File: config.mk
export PLATFORM = asap7
export DESIGN_NAME = ifetch
export DESIGN_NICKNAME = d
export VERILOG_FILES = /design/src/rtl/ifetch_pkg.sv /design/src/rtl/ifetch_ifq.sv /design/src/rtl/ifetch.sv
export SDC_FILE = /design/constraint.sdc
export NUM_CORES = 1
export LEC_CHECK = 0
export ABC_AREA = 1
export BUFFER_PORTS_ARGS = -buffer_cell BUFx2_ASAP7_75t_R
export CAP_MARGIN = 5
export CELL_PAD_IN_SITES_DETAIL_PLACEMENT = 0
export CELL_PAD_IN_SITES_GLOBAL_PLACEMENT = 1
export CORE_UTILIZATION = 44
export CORNER = BC
export DETAILED_ROUTE_END_ITERATION = 7
export PLACE_DENSITY_LB_ADDON = 0.1
export RECOVER_POWER = 100
export SYNTH_ARGS = -nofsm -noshare
export SYNTH_HDL_FRONTEND = slang
export SYNTH_HIERARCHICAL = 1
export SYNTH_MINIMUM_KEEP_SIZE = 0
export SYNTH_SLANG_ARGS = --single-unit
File: constraint.sdc
# times in ps, capacitances in fF
create_clock -name clk -period 280 [get_ports clk]
set_clock_uncertainty 10 [all_clocks]
set_input_delay 56 -clock clk [delete_from_list [all_inputs] [get_ports clk]]
set_output_delay 56 -clock clk [all_outputs]
set_load 2 [all_outputs]
File: src/rtl/ifetch_pkg.sv
// Shared constants for the pu instruction fetch stage.
// Latency: n/a (constants only).
// Backpressure: n/a.
// Contents: instruction width, NOP/HALT encodings, fetch FSM state encoding,
// counter width for queue/outstanding/drop bookkeeping (covers DEPTH up to 4).
package ifetch_pkg;

    localparam int CMDS = 16;

    localparam logic [CMDS-1:0] INSN_NOP  = 16'h0000;
    localparam logic [CMDS-1:0] INSN_HALT = 16'h0001;

    localparam logic [0:0] ST_RUN    = 1'b0;
    localparam logic [0:0] ST_HALTED = 1'b1;

    // Wide enough to hold 0..4 for outstanding and drop counts.
    localparam int CNTW = 3;

endpackage

File: src/rtl/ifetch_ifq.sv
// Prefetch queue: synchronous shift FIFO, DEPTH x W, with push/pop/flush.
// Latency: a pushed word is visible on dout the cycle after the push edge.
// Backpressure: none internally; the caller guarantees no push when full.
// Ports: clk, rst (async, active-high), push/pop/flush controls, din,
//        dout (head entry), cnt (entries held).
module ifq #(
    parameter int DEPTH = 2,
    parameter int W     = 24,
    parameter int CW    = $clog2(DEPTH + 1)
) (
    input  logic          clk,
    input  logic          rst,
    input  logic          push,
    input  logic          pop,
    input  logic          flush,
    input  logic [W-1:0]  din,
    output logic [W-1:0]  dout,
    output logic [CW-1:0] cnt
);

    logic [W-1:0]  mem [DEPTH];
    logic [W-1:0]  nxt [DEPTH];
    // One zero slot past the end so the shift loop never indexes out of range.
    logic [W-1:0]  ext [DEPTH+1];
    logic [CW-1:0] widx;

    always_comb begin
        for (int i = 0; i < DEPTH; i++) begin
            ext[i] = mem[i];
        end
        ext[DEPTH] = '0;
        // With a simultaneous pop the entries shift down first, so the new
        // word lands one slot lower.
        widx = pop ? (cnt - CW'(1)) : cnt;
        for (int i = 0; i < DEPTH; i++) begin
            nxt[i] = pop ? ext[i+1] : mem[i];
            if (push && (widx == CW'(i))) begin
                nxt[i] = din;
            end
        end
    end

    always_ff @(posedge clk or posedge rst) begin
        if (rst) begin
            cnt <= '0;
            mem <= '{default: '0};
        end else if (flush) begin
            cnt <= '0;
        end else begin
            mem <= nxt;
            cnt <= cnt + CW'(push) - CW'(pop);
        end
    end

    assign dout = mem[0];

endmodule

File: src/rtl/ifetch.sv
// Instruction fetch: PC generation, memory request/response, prefetch queue to decoder.
// Latency: a response returned at edge N is presented on o/ovalid right after edge N.
// Backpressure: ireq drops once queued+outstanding reaches the cap; adv=0 holds the head.
// Ports: clk, rst (async, active-high); decoder side adv, h, pcwe, npc, o, ovalid, opc,
//        halted; memory side ireq, iaddr, igrant, irvalid, irdata.
// Build option IFETCH_PREFETCH_EN: when defined the queue has DEPTH entries and up to
// DEPTH requests may be outstanding; otherwise one entry and one outstanding request.
module ifetch
    import ifetch_pkg::*;
#(
    parameter int             AW       = 8,
    parameter int             DEPTH    = 2,
    parameter logic [AW-1:0]  RESET_PC = '0
) (
    input  logic            clk,
    input  logic            rst,
    input  logic            adv,
    input  logic            h,
    input  logic            pcwe,
    input  logic [AW-1:0]   npc,
    output logic            ireq,
    output logic [AW-1:0]   iaddr,
    input  logic            igrant,
    input  logic            irvalid,
    input  logic [CMDS-1:0] irdata,
    output logic [CMDS-1:0] o,
    output logic            ovalid,
    output logic [AW-1:0]   opc,
    output logic            halted
);

`ifdef IFETCH_PREFETCH_EN
    localparam int QD = DEPTH;
`else
    localparam int QD = 1;
`endif
    localparam int QCW = $clog2(QD + 1);
    localparam int QW  = CMDS + AW;

    logic [0:0]      state;
    logic [AW-1:0]   fpc;      // next fetch address
    logic [AW-1:0]   rpc;      // address of the next non-dropped response
    logic [CNTW-1:0] outst;
    logic [CNTW-1:0] drop;
    logic [CNTW-1:0] outst_nxt;

    logic [QCW-1:0]  q_cnt;
    logic [QW-1:0]   q_dout;
    logic [QW-1:0]   q_din;
    logic [3:0]      inflight;

    logic run, grant, redir, halt_go, pop, push;

    assign run      = (state == ST_RUN);
    assign inflight = 4'(q_cnt) + 4'(outst);
    assign ireq     = !rst && run && (inflight < 4'(QD));
    assign iaddr    = fpc;
    assign grant    = ireq && igrant;
    assign ovalid   = (q_cnt != '0);

    // pcwe outranks halt, pop and push; everything is frozen once halted.
    assign redir    = run && pcwe;
    assign halt_go  = run && ovalid && h && !pcwe;
    assign pop      = run && ovalid && adv && !h && !pcwe;
    assign push     = run && !pcwe && irvalid && (drop == '0);

    assign outst_nxt = outst + CNTW'(grant) - CNTW'(irvalid);
    assign q_din     = {rpc, irdata};

    ifq #(
        .DEPTH (QD),
        .W     (QW),
        .CW    (QCW)
    ) u_ifq (
        .clk   (clk),
        .rst   (rst),
        .push  (push),
        .pop   (pop),
        .flush (redir),
        .din   (q_din),
        .dout  (q_dout),
        .cnt   (q_cnt)
    );

    always_ff @(posedge clk or posedge rst) begin
        if (rst) begin
            state <= ST_RUN;
            fpc   <= RESET_PC;
            rpc   <= RESET_PC;
            outst <= '0;
            drop  <= '0;
        end else begin
            outst <= outst_nxt;
            if (redir) begin
                // Every request still in flight after this edge, including one
                // granted right now, belongs to the old stream.
                drop  <= outst_nxt;
                fpc   <= npc;
                rpc   <= npc;
            end else begin
                if (irvalid && (drop != '0)) begin
                    drop <= drop - CNTW'(1);
                end
                if (grant) begin
                    fpc <= fpc + AW'(1);
                end
                if (push) begin
                    rpc <= rpc + AW'(1);
                end
                if (halt_go) begin
                    state <= ST_HALTED;
                end
            end
        end
    end

    assign o      = ovalid ? q_dout[CMDS-1:0] : INSN_NOP;
    assign opc    = ovalid ? q_dout[QW-1:CMDS] : '0;
    assign halted = (state == ST_HALTED);

endmodule
==> results of run 1 <==
==> layout make-up <==
class	instances	area, um^2
multi-input cells	198	21.4
clock buffers	5	0.365
repair buffers	71	5.22
clock inverters	2	0.146
fillers	625	47.9
well taps	74	2.16
tie cells	48	2.10
inverters	88	3.89
flip-flops and latches	48	18.2
==> flip-flops by register name, summed over array words and instances, names as in the netlist <==
register,cells
drop,3
rpc,8
u_ifq/cnt,1
iaddr,8
outst,3
halted,1
u_ifq/dout,24
==> layer usage <==
metal  wire length (um)  track usage, %  share of wire [%]
M4                   59            2.22                7.2
M3                  411            14.7                 50
M6                    0               0                  0
M7                    0               0                  0
M5                   29            2.05                3.5
M2                  322            15.2                 39
==> power by group through the flow <==
stage / Combinational [W] / Clock, W / Sequential (W)
5_1_grt: 0.000792 / 0.000124 / 0.000500
3_5_place_dp: 0.000760 / 0 / 0.000502
3_3_place_gp: 0.000754 / 0 / 0.000502
4_1_cts: 0.000762 / 0.000118 / 0.000494
2_1_floorplan: 0.000674 / 0 / 0.000496
6_report: 0.000748 / 0.000114 / 0.000493
==> layout by cell type (no fill, tap or decap), drive strengths merged <==
master and count:
AND2 37, AND3 11, AND5 1, AO21 20, AO22 1, AOI21 9, AOI22 2, BUF 76
DFFASRHQN 48, FA 1, INV 90, NAND2 14, NAND3 5, NOR2 17, NOR3 3, OA21 6
OA211 1, OAI21 60, OR2 1, TIEHI 48, XNOR2 2, XOR2 7
==> worst paths after layout <==
path | start | end | slack, ps
worst max register to register | u_ifq/cnt | u_ifq/dout[15] | 21
min in group asynchronous | rst | drop[2] | 39
worst max-delay path | u_ifq/cnt | u_ifq/dout[15] | 21
worst min-delay path | irdata[0] | u_ifq/dout[0] | 11
worst min register to register | u_ifq/dout[20] | u_ifq/dout[20] | 35
max in group asynchronous | rst | u_ifq/dout[15] | 184
==> worst max-delay path: stages, from the launching register on <==
cell and delay [ps]:
DFFASRHQNx1_ASAP7_75t_R 57, INVx1_ASAP7_75t_R 16, BUFx3_ASAP7_75t_R 28, AND5x1_ASAP7_75t_R 41
XOR2x1_ASAP7_75t_R 25, NAND2x2_ASAP7_75t_R 41, OAI21x1_ASAP7_75t_R 18
==> cell families after synthesis <==
logic type	after synthesis	synth area share (%)
buffers and inverters	103	12.7
AOI/OAI and AO/OA	99	24.0
and+or+nand+nor	89	19.5
DFF	48	39.8
xor gates and xnor gates	9	3.19
other	2	0.192
adders and majority gates	1	0.447
==> through the flow <==
| step | std cells | util, % | power [W] | area [um^2] |
|---|---|---|---|---|
| finish | 534 | 52.8 | 0.00136 | 53.5 |
| global route | 534 | 52.8 | 0.00142 | 53.5 |
| CTS | 534 | 53.0 | 0.00137 | 53.7 |
| detailed placement | 527 | 52.5 | 0.00126 | 53.2 |
| global placement | 527 | 52.5 | 0.00126 | 53.2 |
| floorplan | 397 | - | 0.00117 | 47.7 |
==> flow_results.org, run 1 <==
** Drt
- Via Count :: 3,043
- Avg WL per Cell :: 1.54 um
- Vias per inst :: 5.70
- Detailed Route Iter0 Violations :: 53
- In the routed design, unresolved DRC markers number 0.
- The detail route stage leaves a number of antenna-violating nets equal to 0.
- The first TritonRoute pass finished after 2 iterations.
- DRT Wirelength :: 823 um

** STA
- Count of endpoints failing hold in the final timing report :: 0
- After layout, the minimum clock period comes to 259 ps.
- Measured against its own limit, the worst slew margin works out to 48.5%.
- Minimum hold slack :: 11.1 ps
- Setup tns final :: 0 ps
- In the post-route analysis, the smallest setup slack over all paths is 21.4 ps.
- # setup viols final :: 0
- For the pin with the worst max-slew slack, the measured transition is 165 ps.
- Max frequency :: 3870 MHz
- The final max-slew violation count is 0.
- The worst path uses 92.4% of the clock period.
- Setup repair after global routing left no endpoint under its margin.

** Global routing
- Via count of the first global-routing pass :: 3,026
- The first global-routing pass estimated 1.37 mm of wire.
- Tot GR Track Use :: 7.02%
- Congestion Overflow GR :: 0
- Pin count of the biggest net entering global routing :: 28

** Clocking
- Count of clock tree sinks :: 48
- H-tree lvl count :: 2
- CTS placed an instance of BUFx2_ASAP7_75t_R at the clock tree root.
- Number of gates given a new drive strength after cts :: 0
- Post-CTS setup buffers :: 0
- CTS buffer count :: 5
- In this run, post-CTS hold repair placed 0 buffers.
- After clock tree synthesis, the clock-pin slew on the worst setup and hold paths is 33 ps.
- Clock latency on the worst-skew pair :: 43 ps
- Maximum root-to-sink buffer count :: 2
- Clock tree from TritonCTS :: built

** Floorplan
- After floorplanning, the core was divided into 37 placement rows.
- The total area inside the core boundary comes to 101 um^2.
- Initial Utilization :: 45.0%
- Die area :: 149 um^2
- Overall die width :: 12.2 um
- Y dimension of the die :: 12.2 um
- 66 I/O pins were placed.

** Power
- Of the total power, the share spent switching nets is 43.7%.
- The share of total power dissipated in combinational logic is 55.2%.
- Dividing total power by cell area gives a power density of 25,300 nW/um^2.
- In this run, flip-flops and latches consume 36.4% of the power.
- The analysis attributes to net switching a power of 0.000593 W.
- Static Leak :: 25.5 nW
- Max rail drop VDD :: 5.22 mV
- Relative contribution of the clock network to total power :: 8.4%
- Internal power :: 0.000763 W

** Critical path
- STA classifies the critical path endpoint as a flop.
- At the worst endpoint, the arrival time is 277 ps.
- Setup Crit Path Kind :: reg -> reg
- The worst setup path is launched from a flop.
- At the worst endpoint, the required time is 298 ps.
- Cells on worst reg2reg path :: 6
- In this run the worst path has a maximum fanout of 27.

** Synthesis
- Warnings, synthesis :: 33
- The share of the Yosys chip area taken by registers is 39.8%.
- Async set or reset register ratio after synthesis :: 100%
- Area share of the largest cell type after synthesis :: 39.8%
- Leading cell type by number of instances after synthesis :: INVx1_ASAP7_75t_R
- Number of unique standard cell types used by synthesis :: 33
- The cell count after synthesis came out at 351.
- Top cells by instance count after synthesis :: INVx1_ASAP7_75t_R (85), OAI21x1_ASAP7_75t_R (60), DFFASRHQNx1_ASAP7_75t_R (48), AND2x2_ASAP7_75t_R (35), AO21x1_ASAP7_75t_R (18)
- Syn_area_per_cell :: 0.130 um^2
- Number of flip-flops and latches in the synthesized netlist :: 48
- Top cells by area, synth :: DFFASRHQNx1_ASAP7_75t_R (40%), OAI21x1_ASAP7_75t_R (15%), INVx1_ASAP7_75t_R (8.1%)
- Primary flip-flop cell chosen by synthesis mapping :: DFFASRHQNx1_ASAP7_75t_R
- Syn Std Cell Area :: 45.7 um^2
- The largest total area in the synthesized netlist belongs to DFFASRHQNx1_ASAP7_75t_R.

** Placement
- During placement, the flow inserted port buffers numbering 65.
- Before CTS, the worst setup slack after placement is 26.3 ps.
- Routability cong. :: 0.508
- Total half-perimeter wirelength after legalization and detailed placement :: 626 um

** Final layout
- Layout cell share with drive strength beyond 1 :: 30.2%
- The repair_antennas step left the layout with diodes totalling 0.
- The area growth from synthesis to layout is 17.2%.
- For this run, the post-layout net count is 492.

** Hold path
- The worst hold path belongs to the class in -> reg.
- Worst hold path cell count :: 3

** Run
- Max-cap violations in this run came to 0.

** Status
- Outcome :: finished clean
No activity file was read; power rests on OpenSTA's default activity.
==> run 2: changes to the inputs <==
--- a/config.mk
+++ b/config.mk
@@ -17,6 +17,4 @@
 export RECOVER_POWER = 100
 export SYNTH_ARGS = -nofsm -noshare
 export SYNTH_HDL_FRONTEND = slang
-export SYNTH_HIERARCHICAL = 1
-export SYNTH_MINIMUM_KEEP_SIZE = 0
 export SYNTH_SLANG_ARGS = --single-unit
==> constraint.sdc (replaced) <==
# times in ps, capacitances in fF
create_clock -name clk -period 280 [get_ports clk]
set_clock_uncertainty 10 [all_clocks]
set_input_delay 56 -clock clk [delete_from_list [all_inputs] [get_ports clk]]
set_output_delay 56 -clock clk [all_outputs]
set_load 10 [all_outputs]
==> flow_results.org, run 2 <==
** Status
- The run finished with clean final reports.

** Global routing
- Congestion Overflow GR :: 0 (unchanged)
- Global routing's busiest layer :: M2
- Routing usage on M4 :: 2.10% (-0.12 points)
- The global routing M2 resource utilization was 16.0% (+0.74 points).
- Via count of the first global-routing pass :: 2,706 (-11%)
- The M3 capacity usage during global routing is 13.8% (-0.89 points).
- Wire length of the first global-routing pass :: 1.24 mm (-9.5%)
- Tot GR Track Use :: 7.02% (about the same)
- The largest net degree at the start of global routing is 36 (+29%).

** Final layout
- Layout net count :: 430 (-13%)
- The number of antenna diodes came to 0 (unchanged).
- Area occupied by multi-input gates :: 20.0 um^2 (-6.9%)
- Post-route insts no fill :: 469 (-12%)
- Most common cell after layout, fill and taps aside :: BUFx2_ASAP7_75t_R
- The sequential cell area was 18.2 um^2 (unchanged).
- P&R area growth vs syn :: 20.4%
- The fraction of final layout cells with drive strength greater than 1 is 26.8% (-3.4 points).
- The number of flip-flops in the largest register is 24 (unchanged).
- Leading cell types in the layout, fill and taps excluded :: BUFx2_ASAP7_75t_R (74), DFFASRHQNx1_ASAP7_75t_R (48), TIEHIx1_ASAP7_75t_R (48)
- # fillers :: 555 (-11%)

** Power
- Share of power burned in registers :: 39.6% (+3.2 points)
- The fraction of power spent switching nets came to 46.2% (+2.5 points).
- Static Leak :: 22.9 nW (-10%)
- Max rail drop VDD :: 6.26 mV (+20%)
- The internal cell power is 0.000781 W (+2.4%).
- Relative contribution of the clock network to total power :: 9.3% (+0.9 points)
- The power density over the cells was 29,300 nW/um^2 (+16%).
- The net switching power is 0.000670 W (+13%).
- The combinational cell fraction of total power came to 51.2% (-4.0 points).
- Total power consumption of the routed design :: 0.00145 W (+7.0%)

** Floorplan
- The number of primary I/O pins was 66 (unchanged).
- The width of the chip came to 11.7 um (-4.3%).
- Number of placement rows :: 35 (-5.4%)
- The total die area was 136 um^2 (-8.3%).
- Core region area :: 90.8 um^2 (-10%)
- Y dimension of the die :: 11.7 um (-4.3%)
- The initial standard-cell utilization of the core came to 45.3% (+0.25 points).

** Clocking
- Maximum root-to-sink buffer count :: 2 (unchanged)
- The number of sinks on the clock net is 48 (unchanged).
- The number of cells upsized or downsized after cts came to 0 (unchanged).
- TritonCTS built the clock tree.
- The source-to-sink clock delay at the later pin of the worst-skew pair came to 42 ps (about the same).
- The number of clock buffers inserted by TritonCTS is 5 (unchanged).
- The clock-pin slew of the registers on the worst-case setup and hold paths came to 34 ps (about the same).
- H-tree lvl count :: 2 (unchanged)
- Root buffer cell :: BUFx2_ASAP7_75t_R

** Drt
- The routed length on M2 was 313 um (-2.8%).
- Via Count :: 2,744 (-9.8%)
- The remaining antenna violation count came to 0 (unchanged).
- Count of unresolved DRC violations after routing :: 0 (unchanged)
- The detailed-route wire length per cell was 1.63 um (+5.7%).
- The amount of wire on M3 after detailed routing was 363 um (-12%).
- The routed wire length was 764 um (-7.2%).
- The M4 routed wirelength is 53 um (-10%).
- The count of routing violations after the opening detailed-route iteration was 83 (+57%).
- The detailed-router iteration count before antenna repair came to 4 (+2).
- Vias per inst :: 5.85 (+2.7%)

** STA
- Final critical-path required period :: 262 ps (+3.71 ps)
- Setup repair after global routing left no endpoint under its margin.
- Max frequency :: 3810 MHz (-1.4%)
- Max_slew headroom :: 62.9% (+14 points)
- Slew @ Worst Pin :: 119 ps (-46.0 ps)
- Count of endpoints failing hold in the final timing report :: 0 (unchanged)
- The final max-slew violation count was 0 (unchanged).
- Setup tns final :: 0 ps (unchanged)
- Minimum hold slack :: 12.7 ps (+1.66 ps)
- # setup viols final :: 0 (unchanged)
- The post-route fraction of the period consumed by the critical path came to 93.7% (+1.3 points).

** Critical path
- The data arrival time of the critical path was 196 ps (-81 ps).
- Worst stage delay on the critical path :: 56 ps (about the same)
- The slowest stage of the critical path belongs to the cell DFFASRHQNx1_ASAP7_75t_R.
- Traced cell by cell, the critical path runs through BUFx3 > NOR2x1 > BUFx2.
- Setup crit start kind :: flop
- In this run the critical register-to-register path is captured at u_ifq.dout[11].
- The path depth of the worst reg2reg path is 4 (-2).
- Data required, critical path :: 214 ps (-84 ps)
- The top fanout value on the critical path was 26 (-3.7%).
- Worst setup slack for register-to-register paths :: 35 ps (+13 ps)
- STA classifies the critical path endpoint as an output port.
- The worst setup path is of the reg -> out kind.
- Worst reg2reg path startpoint :: u_ifq.cnt

** Synthesis
- Number of flip-flops and latches in the synthesized netlist :: 48 (unchanged)
- The area share of the leading cell type in the synthesized netlist came to 44.2% (+4.4 points).
- DFFASRHQNx1_ASAP7_75t_R is the most common cell in the netlist.
- The mean instance size in the synthesized netlist came to 0.143 um^2 (+9.8%).
- Area leader, netlist :: DFFASRHQNx1_ASAP7_75t_R
- The count of warnings emitted by yosys came to 1 (-97%).
- Syn Std Cell Area :: 41.1 um^2 (-9.9%)
- The number of instances in the synthesized netlist came to 288 (-18%).
- Ranked by instance count, the synthesized netlist is headed by DFFASRHQNx1_ASAP7_75t_R (48), NOR2x1_ASAP7_75t_R (41), NAND2x1_ASAP7_75t_R (36), OAI21x1_ASAP7_75t_R (31), INVx1_ASAP7_75t_R (28).
- Number of unique standard cell types used by synthesis :: 27 (-18%)
- Async set or reset register ratio after synthesis :: 100% (unchanged)
- For this run, the leading register cell type out of synthesis is DFFASRHQNx1_ASAP7_75t_R.
- Sequential share of the synthesized area :: 44.2% (+4.4 points)
- Top cells by area, synth :: DFFASRHQNx1_ASAP7_75t_R (44%), OAI21x1_ASAP7_75t_R (8.8%), NOR2x1_ASAP7_75t_R (8.7%)

** Hold path
- The worst hold path belongs to the class in -> reg.
- The hold path depth came to 3 (unchanged).
- Hold path startpoint :: irdata[2]
- Worst Hold End :: u_ifq.dout[2]

** Placement
- Total half-perimeter wirelength after legalization and detailed placement :: 582 um (-6.9%)
- Placed cell count :: 460 (-13%)
- The routability congestion estimate from global placement came to 0.494 (-2.8%).
- Total of buffers placed on input and output ports :: 65 (unchanged)

** Run
- The count of max-cap constraint violations came to 0 (unchanged).
run 2: cell count changes after synthesis, sizes merged, moves of 3 or more:
| cell | delta |
|---|---|
| NAND2 | +22 |
| NOR2 | +24 |
| OA21 | -3 |
| INV | -57 |
| AND2 | -26 |
| XOR2 | +3 |
| AO21 | +6 |
| OAI21 | -29 |
run 2: cells by family after synthesis:
kind of cell             count (synthesis)  synth area share, %
AO/OA/AOI/OAI                           76                 20.0
other                                    1                0.106
AND/OR/NAND/NOR                        106                 24.0
adder cells (fa/ha/maj)                  1                0.496
flip-flops                              48                 44.2
buffers and inverters                   45                 6.91
XOR/XNOR                                11                 4.29
run 2: power groups by stage:
stage / clock (W) / sequential (W) / combinational, W
2_1_floorplan: 0 / 0.000564 / 0.000673
4_1_cts: 0.000137 / 0.000582 / 0.000742
6_report: 0.000135 / 0.000574 / 0.000742
3_3_place_gp: 0 / 0.000588 / 0.000736
3_5_place_dp: 0 / 0.000591 / 0.000740
5_1_grt: 0.000145 / 0.000584 / 0.000776
run 2: how the worst max path moves through the flow:
stage,startpoint,endpoint,slack [ps],depth (start not counted)
2_1_floorplan,halted,drop[2],20,7
4_1_cts,halted,ireq,4,4
3_3_place_gp,halted,drop[1],50,8
6_report,u_ifq.cnt,opc[2],18,3
5_1_grt,u_ifq.cnt,opc[2],11,3
3_5_place_dp,halted,drop[2],45,7
run 2: routing by layer:
layer	part of all wire, %	vias up
M1	-	1090
M2	41	1508
M3	48	111
M4	6.9	35
M5	4.2	0
M6	0	0
M7	0	-
run 2: per-stage QoR:
stage / area (um^2) / util, % / worst slack [ps]
global route: 49.5 / 54.5 / 11.4
CTS: 49.7 / 54.7 / 3.65
detailed placement: 49.0 / 53.9 / 44.7
global placement: 49.0 / 53.9 / 49.9
finish: 49.5 / 54.5 / 17.7
floorplan: 43.2 / - / 20.0
run 2: critical path: cells and delay by family (launching register included):
kind	cells	cell delay, ps
and+or+nand+nor	1	17
buffers and inverters	2	70
DFF	1	56
run 2: cell type report:
cell class | instances | share of cell area (%)
multi-input cells | 194 | 40.3
flip-flops and latches | 48 | 36.7
repair buffers | 70 | 10.3
tie cells | 48 | 4.24
well taps | 70 | 4.12
inverters | 31 | 2.77
clock buffers | 6 | 1.09
clock inverters | 2 | 0.353
run 2: what timing repair did:
| item | 4_1_cts | 5_1_grt |
|---|---|---|
| hold buffers | 0 | 0 |
| setup buffers | 0 | 1 |
| setup endpoints to repair | 0 | 1 |
==> run 3: changes to the inputs <==
--- a/config.mk
+++ b/config.mk
@@ -10,7 +10,7 @@
 export CAP_MARGIN = 5
 export CELL_PAD_IN_SITES_DETAIL_PLACEMENT = 0
 export CELL_PAD_IN_SITES_GLOBAL_PLACEMENT = 1
-export CORE_UTILIZATION = 44
+export CORE_UTILIZATION = 35
 export CORNER = BC
 export DETAILED_ROUTE_END_ITERATION = 7
 export PLACE_DENSITY_LB_ADDON = 0.1
==> flow_results.org, run 3 (synthesized netlist as in run 2, its figures left out) <==
** Drt
- M4 WL :: 58 um (+9.4%)
- The post-detailed-route via-to-cell ratio is 5.82 (-0.60%).
- The detailed-route wire length per cell was 1.66 um (+1.8%).
- DRT Wirelength :: 791 um (+3.5%)
- The post-detailed-route DRC marker count is 0 (unchanged).
- Detailed Route Iter0 Violations :: 31 (-63%)
- Via Count :: 2,774 (+1.1%)
- The detailed-router iteration count before antenna repair is 3 (-1).
- The routed length on M2 is 324 um (+3.5%).
- Remaining antenna violation count :: 0 (unchanged)
- The amount of wire on M3 after detailed routing was 380 um (+4.7%).

** STA
- Setup tns final :: 0 ps (unchanged)
- The post-route fraction of the period consumed by the critical path was 88.8% (-4.9 points).
- The setup-violating endpoint count in the final report was 0 (unchanged).
- Max frequency :: 4020 MHz (+5.5%)
- The worst-case headroom to the max-slew limit came to 46.0% (-17 points).
- Minimum hold slack :: 12.8 ps (+0.108 ps)
- The final critical-path setup slack was 31.4 ps (+13.7 ps).
- Final critical-path required period :: 249 ps (-13.7 ps)
- Count of endpoints failing hold in the final timing report :: 0 (unchanged)
- The final max-slew violation count came to 0 (unchanged).
- Slew @ Worst Pin :: 173 ps (+53.9 ps)
- Setup repair after global routing left no endpoint under its margin.

** Clocking
- Maximum root-to-sink buffer count :: 2 (unchanged)
- Count of clock tree sinks :: 48 (unchanged)
- Clock transition at path regs :: 22 ps (-12 ps)
- Clock tree from TritonCTS :: built
- Number of gates given a new drive strength after cts :: 0 (unchanged)
- Post-CTS setup buffers :: 0 (unchanged)
- The number of hold buffers added after CTS is 0 (unchanged).
- Clock latency on the worst-skew pair :: 44 ps (+2 ps)
- CTS buffer count :: 5 (unchanged)
- The root buffer cell chosen for the clock tree is BUFx4_ASAP7_75t_R.
- H-tree lvl count :: 2 (unchanged)

** Placement
- Total of buffers placed on input and output ports :: 65 (unchanged)
- The routability congestion estimate from global placement was 0.524 (+6.1%).
- The half-perimeter wire length after detailed placement is 588 um (+0.96%).
- Placed cell count :: 469 (+2.0%)
- Setup WS pre-CTS :: 51.8 ps (+7.09 ps)

** Floorplan
- The number of primary I/O pins came to 66 (unchanged).
- The die span in y came to 12.8 um (+10%).
- The total die area was 165 um^2 (+21%).
- Number of placement rows :: 39 (+11%)
- Overall die width :: 12.8 um (+10%)
- Core region area :: 114 um^2 (+25%)
- Initial Utilization :: 36.2% (-9.1 points)

** Critical path
- The data arrival time of the critical path came to 183 ps (-14 ps).
- Worst reg2reg path startpoint :: u_ifq.cnt
- Critical Path End :: ireq
- Critical Path Sink Type :: output port
- The required time at the endpoint of the critical path came to 214 ps (about the same).
- The worst register-to-register path ends at u_ifq.dout[10].
- Setup crit start kind :: flop
- The top fanout value on the critical path was 3 (-88%).
- The path depth of the worst reg2reg path came to 7 (+3).
- Crit. Startpoint :: outst[1]
- Setup Crit Path Kind :: reg -> out
- Worst setup slack for register-to-register paths :: 36 ps (about the same)

** Global routing
- The total grt overflow is 0 (unchanged).
- Pin count of the biggest net entering global routing :: 49 (+36%)
- Wire length of the first global-routing pass :: 1.27 mm (+2.1%)
- Tot GR Track Use :: 5.89% (-1.1 points)
- Via count of the first global-routing pass :: 2,732 (+0.96%)

** Final layout
- Number of antenna diodes :: 0 (unchanged)
- P&R area growth vs syn :: 21.4%
- The number of flip-flops in the largest register is 24 (unchanged).
- Most common cell after layout, fill and taps aside :: BUFx2_ASAP7_75t_R
- Layout net count :: 430 (unchanged)
- Leaving out fill and tap cells, the most frequent cells in the layout are BUFx2_ASAP7_75t_R (69), DFFASRHQNx1_ASAP7_75t_R (48), TIEHIx1_ASAP7_75t_R (48).
- The fraction of final layout cells with drive strength greater than 1 is 26.6% (-0.25 points).
- Post-route insts no fill :: 477 (+1.7%)

** Power
- Total power consumption of the routed design :: 0.00147 W (+1.5%)
- Power density of the placed cells :: 29,500 nW/um^2 (+0.60%)
- Max rail drop VDD :: 7.54 mV (+20%)
- Static Leak :: 23.1 nW (+1.2%)

** Run
- The count of max-cap constraint violations was 0 (unchanged).

** Hold path
- The path class of the tightest hold or removal check is in -> reg.

** Status
- The run finished with clean final reports.
-- run 3: through the flow --
step                      utilization, %  instance area, um^2
after detailed placement            43.3                 49.3
after global routing                43.9                 49.9
final                               43.9                 49.9
after global placement              43.3                 49.3
after CTS                           44.1                 50.1
after floorplan                        -                 43.2
-- run 3: layout make-up --
cell class | instances | area (um^2)
clock inverters | 2 | 0.175
clock buffers | 6 | 0.685
tie cells | 48 | 2.10
repair buffers | 70 | 5.18
multi-input cells | 194 | 20.0
inverters | 31 | 1.36
fillers | 609 | 63.8
well taps | 78 | 2.27
flip-flops and latches | 48 | 18.2
-- run 3: worst min path at each step --
stage | startpoint | to | slack, ps | depth (start not counted)
finish | irdata[5] | u_ifq.dout[5] | 13 | 3
global route | irdata[5] | u_ifq.dout[5] | 12 | 3
CTS | irdata[5] | u_ifq.dout[5] | 13 | 3
floorplan | u_ifq.dout[21] | u_ifq.dout[21] | 27 | 1
global placement | u_ifq.dout[21] | u_ifq.dout[21] | 28 | 1
detailed placement | u_ifq.dout[11] | u_ifq.dout[11] | 29 | 1
-- run 3: power by group --
| group | switching [W] | internal [W] |
|---|---|---|
| sequential | 0.000130 | 0.000442 |
| combinational | 0.000452 | 0.000294 |
| clock | 0.0000895 | 0.0000638 |
-- run 3: metal layers --
layer	part of all wire, %	up-vias	GRT usage, %
M1	-	1090	-
M3	48	109	11.8
M6	0	0	0
M2	41	1543	13.3
M4	7.3	32	2.13
M7	0	-	0
M5	3.5	0	1.65
-- run 3: worst max-delay path: stages, from the launching register on --
cell                     delay [ps]
DFFASRHQNx1_ASAP7_75t_R          56
NAND2x1_ASAP7_75t_R               9
OR4x1_ASAP7_75t_R                33
INVx1_ASAP7_75t_R                12
BUFx2_ASAP7_75t_R                27
